File: config.mk
export PLATFORM = ihp-sg13g2
export DESIGN_NAME = opl_op_output
export DESIGN_NICKNAME = d
export VERILOG_FILES = /design/src/rtl/opl_op_output.sv
export SDC_FILE = /design/constraint.sdc
export NUM_CORES = 1
export LEC_CHECK = 0
export ABC_CLOCK_PERIOD_IN_PS = 2000
export BUFFER_PORTS_ARGS = -buffer_cell sg13g2_buf_2
export CORE_AREA = 20 20 225 228
export DETAILED_ROUTE_END_ITERATION = 8
export DIE_AREA = 0 0 245 248
export PLACE_DENSITY = 0.6
export SYNTH_ARGS = -nofsm -noshare
export SYNTH_HDL_FRONTEND = slang
export SYNTH_SLANG_ARGS = --single-unit
export TNS_END_PERCENT = 20
File: constraint.sdc
create_clock -name clk -period 2 [get_ports clk]
set_clock_uncertainty 0.2 [all_clocks]
set_input_delay 0.3 -clock clk [delete_from_list [all_inputs] [get_ports clk]]
set_output_delay 0.3 -clock clk [all_outputs]
set_load 0.02 [all_outputs]
File: src/rtl/opl_op_output.sv
// FM operator output stage: phase -> log-sin -> +attenuation -> exp -> signed 13-bit sample.
// Optional feature macro OPL_WAVEFORMS_EN enables ws-driven waveform shaping in stage A.

module lut_logsin (
    input  logic [7:0]  idx,
    output logic [11:0] val
);
    // round(-log2(sin((idx + 0.5) / 256 * pi / 2)) * 256), quarter wave
    localparam logic [11:0] ROM [256] = '{
        12'h859, 12'h6c3, 12'h607, 12'h58b, 12'h52e, 12'h4e4, 12'h4a6, 12'h471,
        12'h443, 12'h41a, 12'h3f5, 12'h3d3, 12'h3b5, 12'h398, 12'h37e, 12'h365,
        12'h34e, 12'h339, 12'h324, 12'h311, 12'h2ff, 12'h2ed, 12'h2dc, 12'h2cd,
        12'h2bd, 12'h2af, 12'h2a0, 12'h293, 12'h286, 12'h279, 12'h26d, 12'h261,
        12'h256, 12'h24b, 12'h240, 12'h236, 12'h22c, 12'h222, 12'h218, 12'h20f,
        12'h206, 12'h1fd, 12'h1f5, 12'h1ec, 12'h1e4, 12'h1dc, 12'h1d4, 12'h1cd,
        12'h1c5, 12'h1be, 12'h1b7, 12'h1b0, 12'h1a9, 12'h1a2, 12'h19b, 12'h195,
        12'h18f, 12'h188, 12'h182, 12'h17c, 12'h177, 12'h171, 12'h16b, 12'h166,
        12'h160, 12'h15b, 12'h155, 12'h150, 12'h14b, 12'h146, 12'h141, 12'h13c,
        12'h137, 12'h133, 12'h12e, 12'h129, 12'h125, 12'h121, 12'h11c, 12'h118,
        12'h114, 12'h10f, 12'h10b, 12'h107, 12'h103, 12'h0ff, 12'h0fb, 12'h0f8,
        12'h0f4, 12'h0f0, 12'h0ec, 12'h0e9, 12'h0e5, 12'h0e2, 12'h0de, 12'h0db,
        12'h0d7, 12'h0d4, 12'h0d1, 12'h0cd, 12'h0ca, 12'h0c7, 12'h0c4, 12'h0c1,
        12'h0be, 12'h0bb, 12'h0b8, 12'h0b5, 12'h0b2, 12'h0af, 12'h0ac, 12'h0a9,
        12'h0a7, 12'h0a4, 12'h0a1, 12'h09f, 12'h09c, 12'h099, 12'h097, 12'h094,
        12'h092, 12'h08f, 12'h08d, 12'h08a, 12'h088, 12'h086, 12'h083, 12'h081,
        12'h07f, 12'h07d, 12'h07a, 12'h078, 12'h076, 12'h074, 12'h072, 12'h070,
        12'h06e, 12'h06c, 12'h06a, 12'h068, 12'h066, 12'h064, 12'h062, 12'h060,
        12'h05e, 12'h05c, 12'h05b, 12'h059, 12'h057, 12'h055, 12'h053, 12'h052,
        12'h050, 12'h04e, 12'h04d, 12'h04b, 12'h04a, 12'h048, 12'h046, 12'h045,
        12'h043, 12'h042, 12'h040, 12'h03f, 12'h03e, 12'h03c, 12'h03b, 12'h039,
        12'h038, 12'h037, 12'h035, 12'h034, 12'h033, 12'h031, 12'h030, 12'h02f,
        12'h02e, 12'h02d, 12'h02b, 12'h02a, 12'h029, 12'h028, 12'h027, 12'h026,
        12'h025, 12'h024, 12'h023, 12'h022, 12'h021, 12'h020, 12'h01f, 12'h01e,
        12'h01d, 12'h01c, 12'h01b, 12'h01a, 12'h019, 12'h018, 12'h017, 12'h017,
        12'h016, 12'h015, 12'h014, 12'h014, 12'h013, 12'h012, 12'h011, 12'h011,
        12'h010, 12'h00f, 12'h00f, 12'h00e, 12'h00d, 12'h00d, 12'h00c, 12'h00c,
        12'h00b, 12'h00a, 12'h00a, 12'h009, 12'h009, 12'h008, 12'h008, 12'h007,
        12'h007, 12'h007, 12'h006, 12'h006, 12'h005, 12'h005, 12'h005, 12'h004,
        12'h004, 12'h004, 12'h003, 12'h003, 12'h003, 12'h002, 12'h002, 12'h002,
        12'h002, 12'h001, 12'h001, 12'h001, 12'h001, 12'h001, 12'h001, 12'h001,
        12'h000, 12'h000, 12'h000, 12'h000, 12'h000, 12'h000, 12'h000, 12'h000
    };

    assign val = ROM[idx];
endmodule

module opl_op_output (
    input  logic        clk,
    input  logic        rst_n,
    input  logic        ce,
    input  logic        in_valid,
    input  logic [9:0]  phase,
    input  logic [8:0]  atten,
    input  logic [1:0]  ws,
    output logic        out_valid,
    output logic [12:0] out_sample
);
    localparam int STAGES = 4;

    // Exponent table entries are fixed at elaboration; only constants reach hardware.
    function automatic logic [9:0] exp_entry(input int i);
        real v;
        v = (2.0 ** (real'(i) / 256.0) - 1.0) * 1024.0;
        return 10'($rtoi(v + 0.5));
    endfunction

    logic [9:0] exp_rom [256];
    for (genvar g = 0; g < 256; g++) begin : g_exp
        assign exp_rom[g] = exp_entry(g);
    end

    logic [STAGES-1:0] vld_pipe;

    // stage A
    logic [7:0]  a_idx_d, a_idx;
    logic        a_neg_d, a_mute_d, a_neg, a_mute;
    logic [8:0]  a_atten;
    // stage B
    logic [11:0] logsin_v;
    logic [12:0] b_total;
    logic        b_neg, b_mute;
    // stage C
    logic [7:0]  c_f;
    logic [4:0]  c_e;
    logic [11:0] mant, mag_d, c_mag;
    logic        c_neg, c_mute;

    always_comb begin
        a_idx_d  = phase[8] ? ~phase[7:0] : phase[7:0];
        a_neg_d  = phase[9];
        a_mute_d = 1'b0;
`ifdef OPL_WAVEFORMS_EN
        case (ws)
            2'd1: a_mute_d = phase[9];
            2'd2: a_neg_d  = 1'b0;
            2'd3: begin
                a_mute_d = phase[8];
                a_neg_d  = 1'b0;
            end
            default: ;
        endcase
`endif
    end

`ifndef OPL_WAVEFORMS_EN
    logic unused_ws;
    assign unused_ws = ^ws;
`endif

    lut_logsin u_logsin (
        .idx (a_idx),
        .val (logsin_v)
    );

    always_comb begin
        c_f   = b_total[7:0];
        c_e   = b_total[12:8];
        mant  = {1'b1, exp_rom[~c_f], 1'b0};
        mag_d = (c_e >= 5'd12) ? 12'd0 : (mant >> c_e);
    end

    always_ff @(posedge clk or negedge rst_n) begin
        if (!rst_n) begin
            vld_pipe   <= '0;
            a_idx      <= '0;
            a_neg      <= 1'b0;
            a_mute     <= 1'b0;
            a_atten    <= '0;
            b_total    <= '0;
            b_neg      <= 1'b0;
            b_mute     <= 1'b0;
            c_mag      <= '0;
            c_neg      <= 1'b0;
            c_mute     <= 1'b0;
            out_sample <= '0;
        end else if (ce) begin
            vld_pipe <= {vld_pipe[STAGES-2:0], in_valid};
            a_idx    <= a_idx_d;
            a_neg    <= a_neg_d;
            a_mute   <= a_mute_d;
            a_atten  <= atten;
            b_total  <= {1'b0, logsin_v} + {1'b0, a_atten, 3'b000};
            b_neg    <= a_neg;
            b_mute   <= a_mute;
            c_mag    <= mag_d;
            c_neg    <= b_neg;
            c_mute   <= b_mute;
            // Output holds across bubbles so downstream sees the last real sample.
            if (vld_pipe[STAGES-2]) begin
                if (c_mute)     out_sample <= '0;
                else if (c_neg) out_sample <= 13'd0 - {1'b0, c_mag};
                else            out_sample <= {1'b0, c_mag};
            end
        end
    end

    assign out_valid = vld_pipe[STAGES-1];
endmodule

-- Word level (Yosys, flattened, before mapping)
Memories as Yosys holds them, arrays and structs flattened.
Index checks and enable logic that the tools add are counted.
- reductions and logical operators: 1
- $add $sub $neg: 2
- multiply operators: 0
- div/mod/pow operators: 0
- equal/unequal tests: 0
- multiplexer cells: 7
- shift-type cells: 1
- bitwise gates (word level): 4
- $lt $le $gt $ge: 3
- operators by type and width (operator ; number):
    $mux W12 ; 3
    $mux W10 ; 2
    $ge A9 B9 Y1 const B ; 2
    $not A8 Y9 ; 2
    $not A8 Y8 ; 2
    $add A12 B12 Y13 ; 1
    $mux W13 ; 1
    $sub A1 B12 Y13 const A ; 1
    $shr A12 B5 Y12 ; 1
    $mux W8 ; 1
    $ge A5 B4 Y1 const B ; 1
    $reduce_and A2 Y1 ; 1
- logic and storage cells: 29
- bits of input ports: 25
- output and inout bits: 14
- bits in read-only memories: 5632
- bits in writable memories: 0
- memories kept: 2
- latch bits: 0
- flip-flop bits (word level): 62
- memory list (memory ; depth ; bits a word ; rd ports ; clocked after memory_dff ; wr ports ; line ; source):
    (name not given) ; 256 ; 12 ; 1 ; 0 ; 0 ; 44 ; assign val = ROM[idx];
    (name not given) ; 256 ; 10 ; 1 ; 0 ; 0 ; 118 ; mant = {1'b1, exp_rom[~c_f], 1'b0};

-- Depth between registers and ports, before layout
Gate-level depths: netlist of run 1.
- depth after elaboration: 7
- gate-level depth with buffers: 16

-- By module
From an unflattened synthesis of run 1, not the netlist that was laid out.
- cells, all modules: 1288
- area total of the unflattened synthesis: 15792.8 um^2
- by module, submodules not included (module ; cells each ; seq. area each (um^2) ; area an instance (um^2) ; instances):
    opl_op_output ; 822 ; 3037.3 ; 10901.7 ; 1
    lut_logsin ; 466 ; 0.0 ; 4891.1 ; 1

-- Worst setup path after synthesis of run 1
No wires, ideal clock.
- kind: register -> register
- from: reg a_idx[1]
- to: reg b_total[11]
- arrival: 1739 ps
- path buffers: 2
- data required time: 1678 ps
- path slack: -61 ps
- stages on the path, launching flop included: 15
- setup time: 122 ps
- period minus slack after synthesis: 2061 ps
- cell sequence: dfrbpq_1 > buf_16 > buf_16 > or3_1 > a21o_1 > mux4_1 > o21ai_1 > nand4_1 > nand3_1 > a22oi_1 > a21o_2 > a22oi_1 > nor4_2 > xnor2_1 > mux2_1
- longest elaborated chain between the ends: 5
- RTL lines (item ; line ; source):
    from (decl) ; 75 ; logic [7:0] a_idx_d, a_idx;
    from (signal assigned) ; 138 ; a_idx <= a_idx_d;
    $not A8 Y9 (not written as such) ; 44 ;
    $mem_v2 Z256 W12 ; -- ;
    $mux W12 (not written as such) (2 in series) ; 44 ;
    $add A12 B12 Y13 ; 142 ; b_total <= {1'b0, logsin_v} + {1'b0, a_atten, 3'b000};
    to (signal assigned) ; 142 ;
    to (decl) ; 80 ; logic [12:0] b_total;
No other way between the ends. The select of a mux whose other input is x is not followed.
A chain may end at the register's enable or synchronous reset.

-- Worst setup path in the final report of run 1
- from: reg a_idx[1]
- to: reg b_total[4]
The elaborated chain is that of the path after synthesis.

==> results of run 1 <==
-- sequential cells by signal, indices dropped and copies added (netlist names) --
name and flops:
b_total 13, out_sample 13, c_mag 12, a_atten 9
a_idx 8, vld_pipe 4, a_neg 1, b_neg 1
c_neg 1
-- metrics by stage --
step | hold slack, ns | setup slack (ns) | area, µm²
floorplan | 0.0796 | -0.00140 | 14400
global placement | 0.0716 | -0.259 | 17600
detailed placement | 0.0760 | -0.321 | 17600
CTS | 0.000310 | -0.237 | 19000
global route | 0.00780 | -0.413 | 19100
finish | 0.00458 | -0.296 | 19100
-- power groups by stage --
stage	Sequential, mW	Combinational (mW)	Clock [mW]
floorplan	2.31	3.30	0
global placement	2.33	5.34	0
detailed placement	2.34	5.38	0
CTS	2.34	5.62	1.78
global route	2.38	6.26	1.83
finish	2.34	5.79	1.75
-- worst max path at each step --
| stage | from | to | slack (ns) | depth (start not counted) |
|---|---|---|---|---|
| 6_report | a_idx[1]$_DFFE_PN0P_ | b_total[4]$_DFFE_PN0P_ | -0.30 | 18 |
| 5_1_grt | a_idx[1]$_DFFE_PN0P_ | b_total[10]$_DFFE_PN0P_ | -0.41 | 15 |
| 4_1_cts | a_idx[1]$_DFFE_PN0P_ | b_total[11]$_DFFE_PN0P_ | -0.24 | 13 |
| 3_5_place_dp | b_total[5]$_DFFE_PN0P_ | c_mag[3]$_DFFE_PN0P_ | -0.32 | 14 |
| 3_3_place_gp | a_idx[1]$_DFFE_PN0P_ | b_total[11]$_DFFE_PN0P_ | -0.26 | 13 |
| 2_1_floorplan | a_idx[1]$_DFFE_PN0P_ | b_total[11]$_DFFE_PN0P_ | -0.001 | 14 |
-- layout by cell type (no fill, tap or decap), types with 4 or more instances in the layout --
master / n
mux2_1: 38
inv_2: 5
nor4_1: 5
a21oi_1: 123
or4_1: 4
nor3_1: 26
or3_1: 12
nor4_2: 4
a21o_1: 21
nand2_2: 9
nand2b_1: 29
buf_8: 33
nor2b_2: 6
buf_16: 19
or2_1: 20
o21ai_1: 189
dfrbpq_1: 54
inv_1: 27
nor2_1: 120
dlygate4sd3_1: 7
xnor2_1: 33
buf_4: 20
xor2_1: 6
nand2b_2: 4
mux4_1: 6
buf_2: 119
a221oi_1: 38
nor2_2: 6
nand4_1: 8
nand3_1: 34
dfrbpq_2: 8
nand2_1: 141
a22oi_1: 49
buf_1: 377
a21oi_2: 8
and2_1: 15
nand3b_1: 4
nor2b_1: 28
-- cells by family (layout without fill, tap and decap cells) --
| logic type | count (synthesis) | count (layout) | synth area share, % |
|---|---|---|---|
| buffers and inverters | 172 | 607 | 10.6 |
| AOI/OAI and AO/OA | 429 | 429 | 29.6 |
| and+or+nand+nor | 488 | 488 | 28.5 |
| xor gates and xnor gates | 39 | 39 | 3.92 |
| muxes | 44 | 44 | 6.36 |
| DFF | 62 | 62 | 21.0 |
-- per-layer routing --
layer   track usage [%]  up-vias  wire [µm]
Metal1                -     5240          -
Metal2             22.8     4835      20400
Metal3             14.5      557      19200
Metal4            0.448       16       3480
Metal5            0.124        -        237
-- worst register-to-register path: cells and delay by family (launching register included) --
family          cells  stage delay (ns)
buf+inv            10             0.80
simple gates        4             0.42
compound gates      2             0.30
flops               1             0.27
xor+xnor            2             0.18
-- what timing repair did --
action                                  4_1_cts  5_1_grt
endpoints found under the hold margin         7        0
resized for setup                            46       28
hold buffers                                  7        0
endpoints found under the setup margin       20       24
pin swaps                                    28        7
setup buffers                                26        2
-- area by class of cell --
type | instances | area (µm²) | share of cell area [%]
multi-input combinational | 1000 | 10000 | 52.4
timing repair buffer | 545 | 5020 | 26.2
sequential | 62 | 3050 | 16.0
clock buffer | 30 | 844 | 4.41
inverter | 30 | 172 | 0.901
clock inverter | 2 | 10.9 | 0.0569
==> summary.txt, run 1 <==
Logic synthesis
  • Cells after Synth: ~1200
  • Area leader, netlist: dfrbpq_1
  • Synth Warn #: 1
  • Distinct cells, synth: 40
  • Commonest register cell after synthesis: dfrbpq_1
  • Area contributors post-synth: dfrbpq_1 21%, o21ai_1 12%, a21oi_1 8.2%
  • Synthesized area: about 14000 µm²
  • Top cell type's share of synthesized area: a little over a fifth
  • Net count after synthesis: ~1300
  • Synth top cells by count: 189 x o21ai_1, 147 x nand2_1, 130 x a21oi_1
  • Register bit count reported by yosys: 62
  • Seq/Total Area, Yosys: a little over a fifth
  • Avg Synthesized Cell Area: roughly 12 µm²
  • Most common cell in the netlist: o21ai_1

Status
  • Failing checks: fanout limit, setup timing
  • Status: finished with violations

Die
  • Die span in y: between 200 and 250 µm
  • Core area: 41700 µm²
  • # Taps: 0
  • Die area: approximately 61000 µm²
  • Chip width: 245 µm
  • Initial Util: roughly 35%
  • Row Count: 54
  • Top-Level Pins: 39

STA
  • Max-fanout violation count: 1
  • # setup viols final: 16
  • Post-layout worst setup margin: -0.296 ns
  • RSZ-0062 raised after global routing: true
  • Setup TNS: -2.34 ns
  • Max-slew headroom: between 80% and 90%
  • Slew @ Worst Pin: 0.268 ns
  • Final Slew Violations: 0
  • Fmax: between 400 and 500 MHz
  • Period utilization: 115%
  • Post-layout min period: 2.30 ns
  • Final Hold Fails: 0

CTS
  • Max clock buf depth: 2
  • Htree depth: 4
  • CTS tree: built
  • Clk sink count: 62
  • CTS root buf: buf_8
  • CTS clk-pin slew, worst paths: approximately 0.03 ns
  • Num CTS Buffers: 17
  • Skew-Pair Late Insertion Delay: roughly 0.29 ns

Cells and area
  • Non-Filler Instances: around 1700
  • Share of cells above drive strength 1: between 10% and 20%
  • Area growth, synth to finish: 32.5%
  • Antenna diodes: 0
  • Fill cells: about 2600
  • Nets: ~1700
  • Post-layout util: about 46%

Global routing
  • First-pass GRT wire length: 67300 µm
  • Largest net degree at the start of global routing: 17
  • Total congestion overflow: 0
  • Tot GR Track Use: under 10%
  • Initial antenna violation count: 0
  • Vias in the first global route: approximately 10000

Drt
  • WL per Instance: between 20 and 30 µm
  • Routed Antenna Nets: 0
  • DR iter-0 viols: approximately 760
  • Drt drc: 0
  • Pre-Repair DR Iteration Count: 5
  • Vias per cell: 6.38
  • Vias: about 11000
  • WL final: 43300 µm

Worst setup path
  • Setup crit end kind: flip-flop
  • Worst stage delay on the critical path: 0.27 ns
  • Crit path max fanout: 7
  • CP arrival: about 2.3 ns
  • Worst path buffer plus inverter count: 10
  • CP cell instances: buf_4 > xnor2_1 > nand2b_1 > and4_1 > a221oi_1 > nand4_1 > buf_1 > buf_1 > buf_1 > buf_1 > buf_1 > buf_1 > buf_1 > buf_1 > buf_1 > nand2_2 > xnor2_1 > a21oi_1
  • Crit path max-delay family: buffers and inverters
  • Most used cell along the critical path: buf_1
  • Critical path class: reg -> reg
  • Worst reg2reg path endpoint: b_total[4]$_DFFE_PN0P_
  • Worst R2R Path Depth: 18
  • Reg2reg start: a_idx[1]$_DFFE_PN0P_
  • Critical Path RT: 1.96 ns
  • Startpoint Class: flip-flop
  • Reg2reg setup slack: -0.30 ns
  • Worst path slowest cell: dfrbpq_2

Power
  • Logic pwr share: about three fifths
  • Clk pwr share: 17.7%
  • Internal Power: roughly 6 mW
  • Leak: approximately 1500 nW
  • P per Cell Area: slightly above 500 nW/µm²
  • Sw frac: slightly below 40%
  • Flop pwr share: 23.7%
  • Total power: 9.88 mW
  • VDD IR-drop max: 9740 µV
  • P_sw: 3.87 mW

Worst hold path
  • Hold EP: c_mag[1]$_DFFE_PN0P_
  • Hold_sp: ce
  • Hold path depth: 2
  • Worst hold path class: in -> reg

Placed design
  • Gp weighted congestion: around 0.55
  • PortBufs: 36
  • HPWL after DPL: around 35000 µm
  • Placed instance count: between 1500 and 2000

Flow run
  • Total of max-cap violations: 0
(Power assumes the default switching activity.)
==> inputs of run 2 (changes only) <==
--- a/config.mk
+++ b/config.mk
@@ -5,12 +5,13 @@
 export SDC_FILE = /design/constraint.sdc
 export NUM_CORES = 1
 export LEC_CHECK = 0
-export ABC_CLOCK_PERIOD_IN_PS = 2000
+export ABC_CLOCK_PERIOD_IN_PS = 2300
 export BUFFER_PORTS_ARGS = -buffer_cell sg13g2_buf_2
+export CAP_MARGIN = 20
 export CORE_AREA = 20 20 225 228
 export DETAILED_ROUTE_END_ITERATION = 8
 export DIE_AREA = 0 0 245 248
-export PLACE_DENSITY = 0.6
+export PLACE_DENSITY = 0.58
 export SYNTH_ARGS = -nofsm -noshare
 export SYNTH_HDL_FRONTEND = slang
 export SYNTH_SLANG_ARGS = --single-unit
==> constraint.sdc (replaced) <==
create_clock -name clk -period 2.3 [get_ports clk]
set_clock_uncertainty 0.2 [all_clocks]
set_input_delay 0.345 -clock clk [delete_from_list [all_inputs] [get_ports clk]]
set_output_delay 0.345 -clock clk [all_outputs]
set_load 0.02 [all_outputs]
==> run 2 against run 1 <==
- the flow still finishes with violations (fanout limit, setup timing)
- register-to-register slack improved by 0.25 ns
- global-route usage fell by 0.70 points
- non-clock buffer count is 151 lower
- worst setup slack better by 0.25 ns
- sequential power fell by 13%
- maximum frequency fell by 1.9%
- via count is 5.3% lower
- cell count fell by 9.8%
- flip-flop and latch count unchanged
- hold slack better by 0.040 ns
- critical path depth down 3
- power fell by 20%
- critical path type unchanged
==> summary.txt, run 2 (same netlist as run 1, synthesis figures left out) <==
Worst setup path
  • Worst reg2reg path endpoint: b_total[11]$_DFFE_PN0P_
  • Critical path class: reg -> reg
  • CP arrival: roughly 2.3 ns
  • Reg2reg setup slack: -0.04 ns
  • Critical path endpoint: b_total[11]$_DFFE_PN0P_
  • Worst path slowest cell: dfrbpq_2
  • Startpoint Class: flip-flop
  • CP cell instances: buf_8 > buf_2 > nor2b_2 > buf_2 > a21oi_1 > o21ai_1 > a22oi_1 > a21oi_1 > nand2b_1 > nand3_1 > a21o_2 > a22oi_1 > nor4_2 > xnor2_1 > mux2_1
  • Critical Path RT: roughly 2.3 ns
  • Worst stage delay on the critical path: 0.24 ns
  • Critical path origin: a_idx[3]$_DFFE_PN0P_
  • Setup crit end kind: flip-flop
  • Worst path buffer plus inverter count: 3
  • Crit path max-delay family: compound AO/OA/AOI/OAI gates
  • Crit path max fanout: 8
  • Worst R2R Path Depth: 15
  • Worst path depth: 15
  • Reg2reg start: a_idx[3]$_DFFE_PN0P_

Die
  • Chip width: ~250 µm
  • # Taps: 0
  • Top-Level Pins: 39
  • Row Count: 54
  • Core area: roughly 42000 µm²
  • Initial Util: about a third
  • Die area: between 60000 and 70000 µm²
  • Die span in y: between 200 and 250 µm

CTS
  • CTS clk-pin slew, worst paths: 0.03 ns
  • Max clock buf depth: 2
  • Skew-Pair Late Insertion Delay: between 0.2 and 0.3 ns
  • Cts hold-fix bufs: 0
  • Num CTS Buffers: 17
  • Clk sink count: just over 60
  • CTS tree: built
  • CTS root buf: buf_8
  • Htree depth: 4

STA
  • Post-layout worst setup margin: -0.0418 ns
  • Max-slew headroom: between 80% and 90%
  • Max-fanout violation count: 1
  • Period utilization: 102%
  • Final Slew Violations: 0
  • Fmax: between 400 and 500 MHz
  • Final Hold Fails: 0
  • # setup viols final: 5
  • RSZ-0062 raised after global routing: true
  • Slew @ Worst Pin: ~0.30 ns
  • Post-layout min period: 2.34 ns
  • Setup TNS: -0.109 ns

Drt
  • Routed Antenna Nets: 0
  • WL final: about 40000 µm
  • DR iter-0 viols: 820
  • Pre-Repair DR Iteration Count: 5
  • Drt drc: 0
  • Vias per cell: roughly 6.7
  • Vias: ~10000
  • WL per Instance: around 27 µm

Flow run
  • Total of max-cap violations: 0

Cells and area
  • Fill cells: about 2700
  • Antenna diodes: 0
  • Most frequent cells in the layout: 282 x buf_1, 189 x o21ai_1, 144 x nand2_1
  • Nets: 1530
  • Biggest regs: b_total (13), out_sample (13), c_mag (12)
  • Non-Filler Instances: roughly 1500
  • Area growth, synth to finish: 20.2%
  • Post-layout util: 41.6%
  • Commonest non-fill, non-tap cell in the layout: buf_1
  • Share of cells above drive strength 1: between 10% and 20%

Power
  • Leak: 1610 nW
  • Sw frac: 39.8%
  • Clk pwr share: between 15 and 20%
  • P_sw: about 3.1 mW
  • P per Cell Area: 454 nW/µm²
  • Internal Power: roughly 4.7 mW
  • Logic pwr share: around 56%
  • Flop pwr share: between 20% and 30%
  • VDD IR-drop max: around 6800 µV

Status
  • Failing checks: fanout limit, setup timing
  • Status: finished with violations

Placed design
  • Gp weighted congestion: ~0.53
  • HPWL after DPL: 32500 µm
  • PortBufs: 36
  • Placed instance count: 1463

Global routing
  • Vias in the first global route: around 9600
  • Total congestion overflow: 0
  • First-pass GRT wire length: between 60000 and 70000 µm
  • Largest net degree at the start of global routing: 17
  • Tot GR Track Use: roughly 8.5%
  • Initial antenna violation count: 0

Worst hold path
  • Worst hold path class: in -> reg
## run 2: changes by cell type in the layout (fill, tap and decap cells not counted), moves of 6 or more
cell,previous run,this run
buf_8,33,19
buf_2,119,76
a21oi_1,123,129
buf_1,377,282
a21oi_2,8,2
dlygate4sd3_1,7,0
## run 2: worst min path at each step
stage	startpoint	endpoint	slack [ns]	cells past startpoint
2_1_floorplan	c_mag[7]$_DFFE_PN0P_	c_mag[7]$_DFFE_PN0P_	0.08	2
3_5_place_dp	out_sample[7]$_DFFE_PN0P_	out_sample[7]$_DFFE_PN0P_	0.08	2
4_1_cts	ce	c_mag[1]$_DFFE_PN0P_	0.02	2
6_report	ce	c_mag[1]$_DFFE_PN0P_	0.04	2
3_3_place_gp	out_sample[7]$_DFFE_PN0P_	out_sample[7]$_DFFE_PN0P_	0.07	2
5_1_grt	phase[9]	a_neg$_DFFE_PN0P_	0.02	2
## run 2: what timing repair did
action,CTS,global route
setup buffers,11,13
gates cloned,0,0
resized for setup,5,28
pin swaps,7,20
setup endpoints to repair,4,15
## run 2: cell type report
type,instances,area (µm²),area share [%]
Timing Repair Buffer,394,3450,19.9
Inverter,30,174,1.00
Clock buffer,17,749,4.32
Clock inverter,2,10.9,0.0627
Multi-Input combinational cell,1000,9920,57.2
Sequential cell,62,3050,17.6
## run 2: power groups by stage
stage	sequential, mW	clock, mW	combinational, mW
final	2.03	1.43	4.41
after global routing	2.07	1.50	4.81
after CTS	2.03	1.45	4.27
after detailed placement	2.04	0	4.22
after global placement	2.03	0	4.21
after floorplan	2.01	0	2.87
## run 2: worst reg2reg max path: cells and delay by family (launching register included)
family,cells,stage delay [ns]
AO/OA/AOI/OAI,6,0.76
AND/OR/NAND/NOR,4,0.48
buffers and inverters,3,0.32
flip-flops,1,0.24
XOR/XNOR,1,0.12
multiplexers,1,0.10
## run 2: metal layers
layer	GRT usage, %	wire length (µm)
Metal2	21.7	19600
Metal3	13.1	17600
Metal4	0.347	2950
Metal5	0	30
## run 2: metrics by stage
step                area, µm²  power [mW]  hold slack (ns)  setup WS, ns
floorplan               14400        4.88           0.0796         0.239
global placement        16300        6.24           0.0714       -0.0462
detailed placement      16300        6.26           0.0762        -0.126
CTS                     17200        7.75           0.0214       0.00321
global route            17400        8.37           0.0226        -0.207
finish                  17400        7.88           0.0449       -0.0418
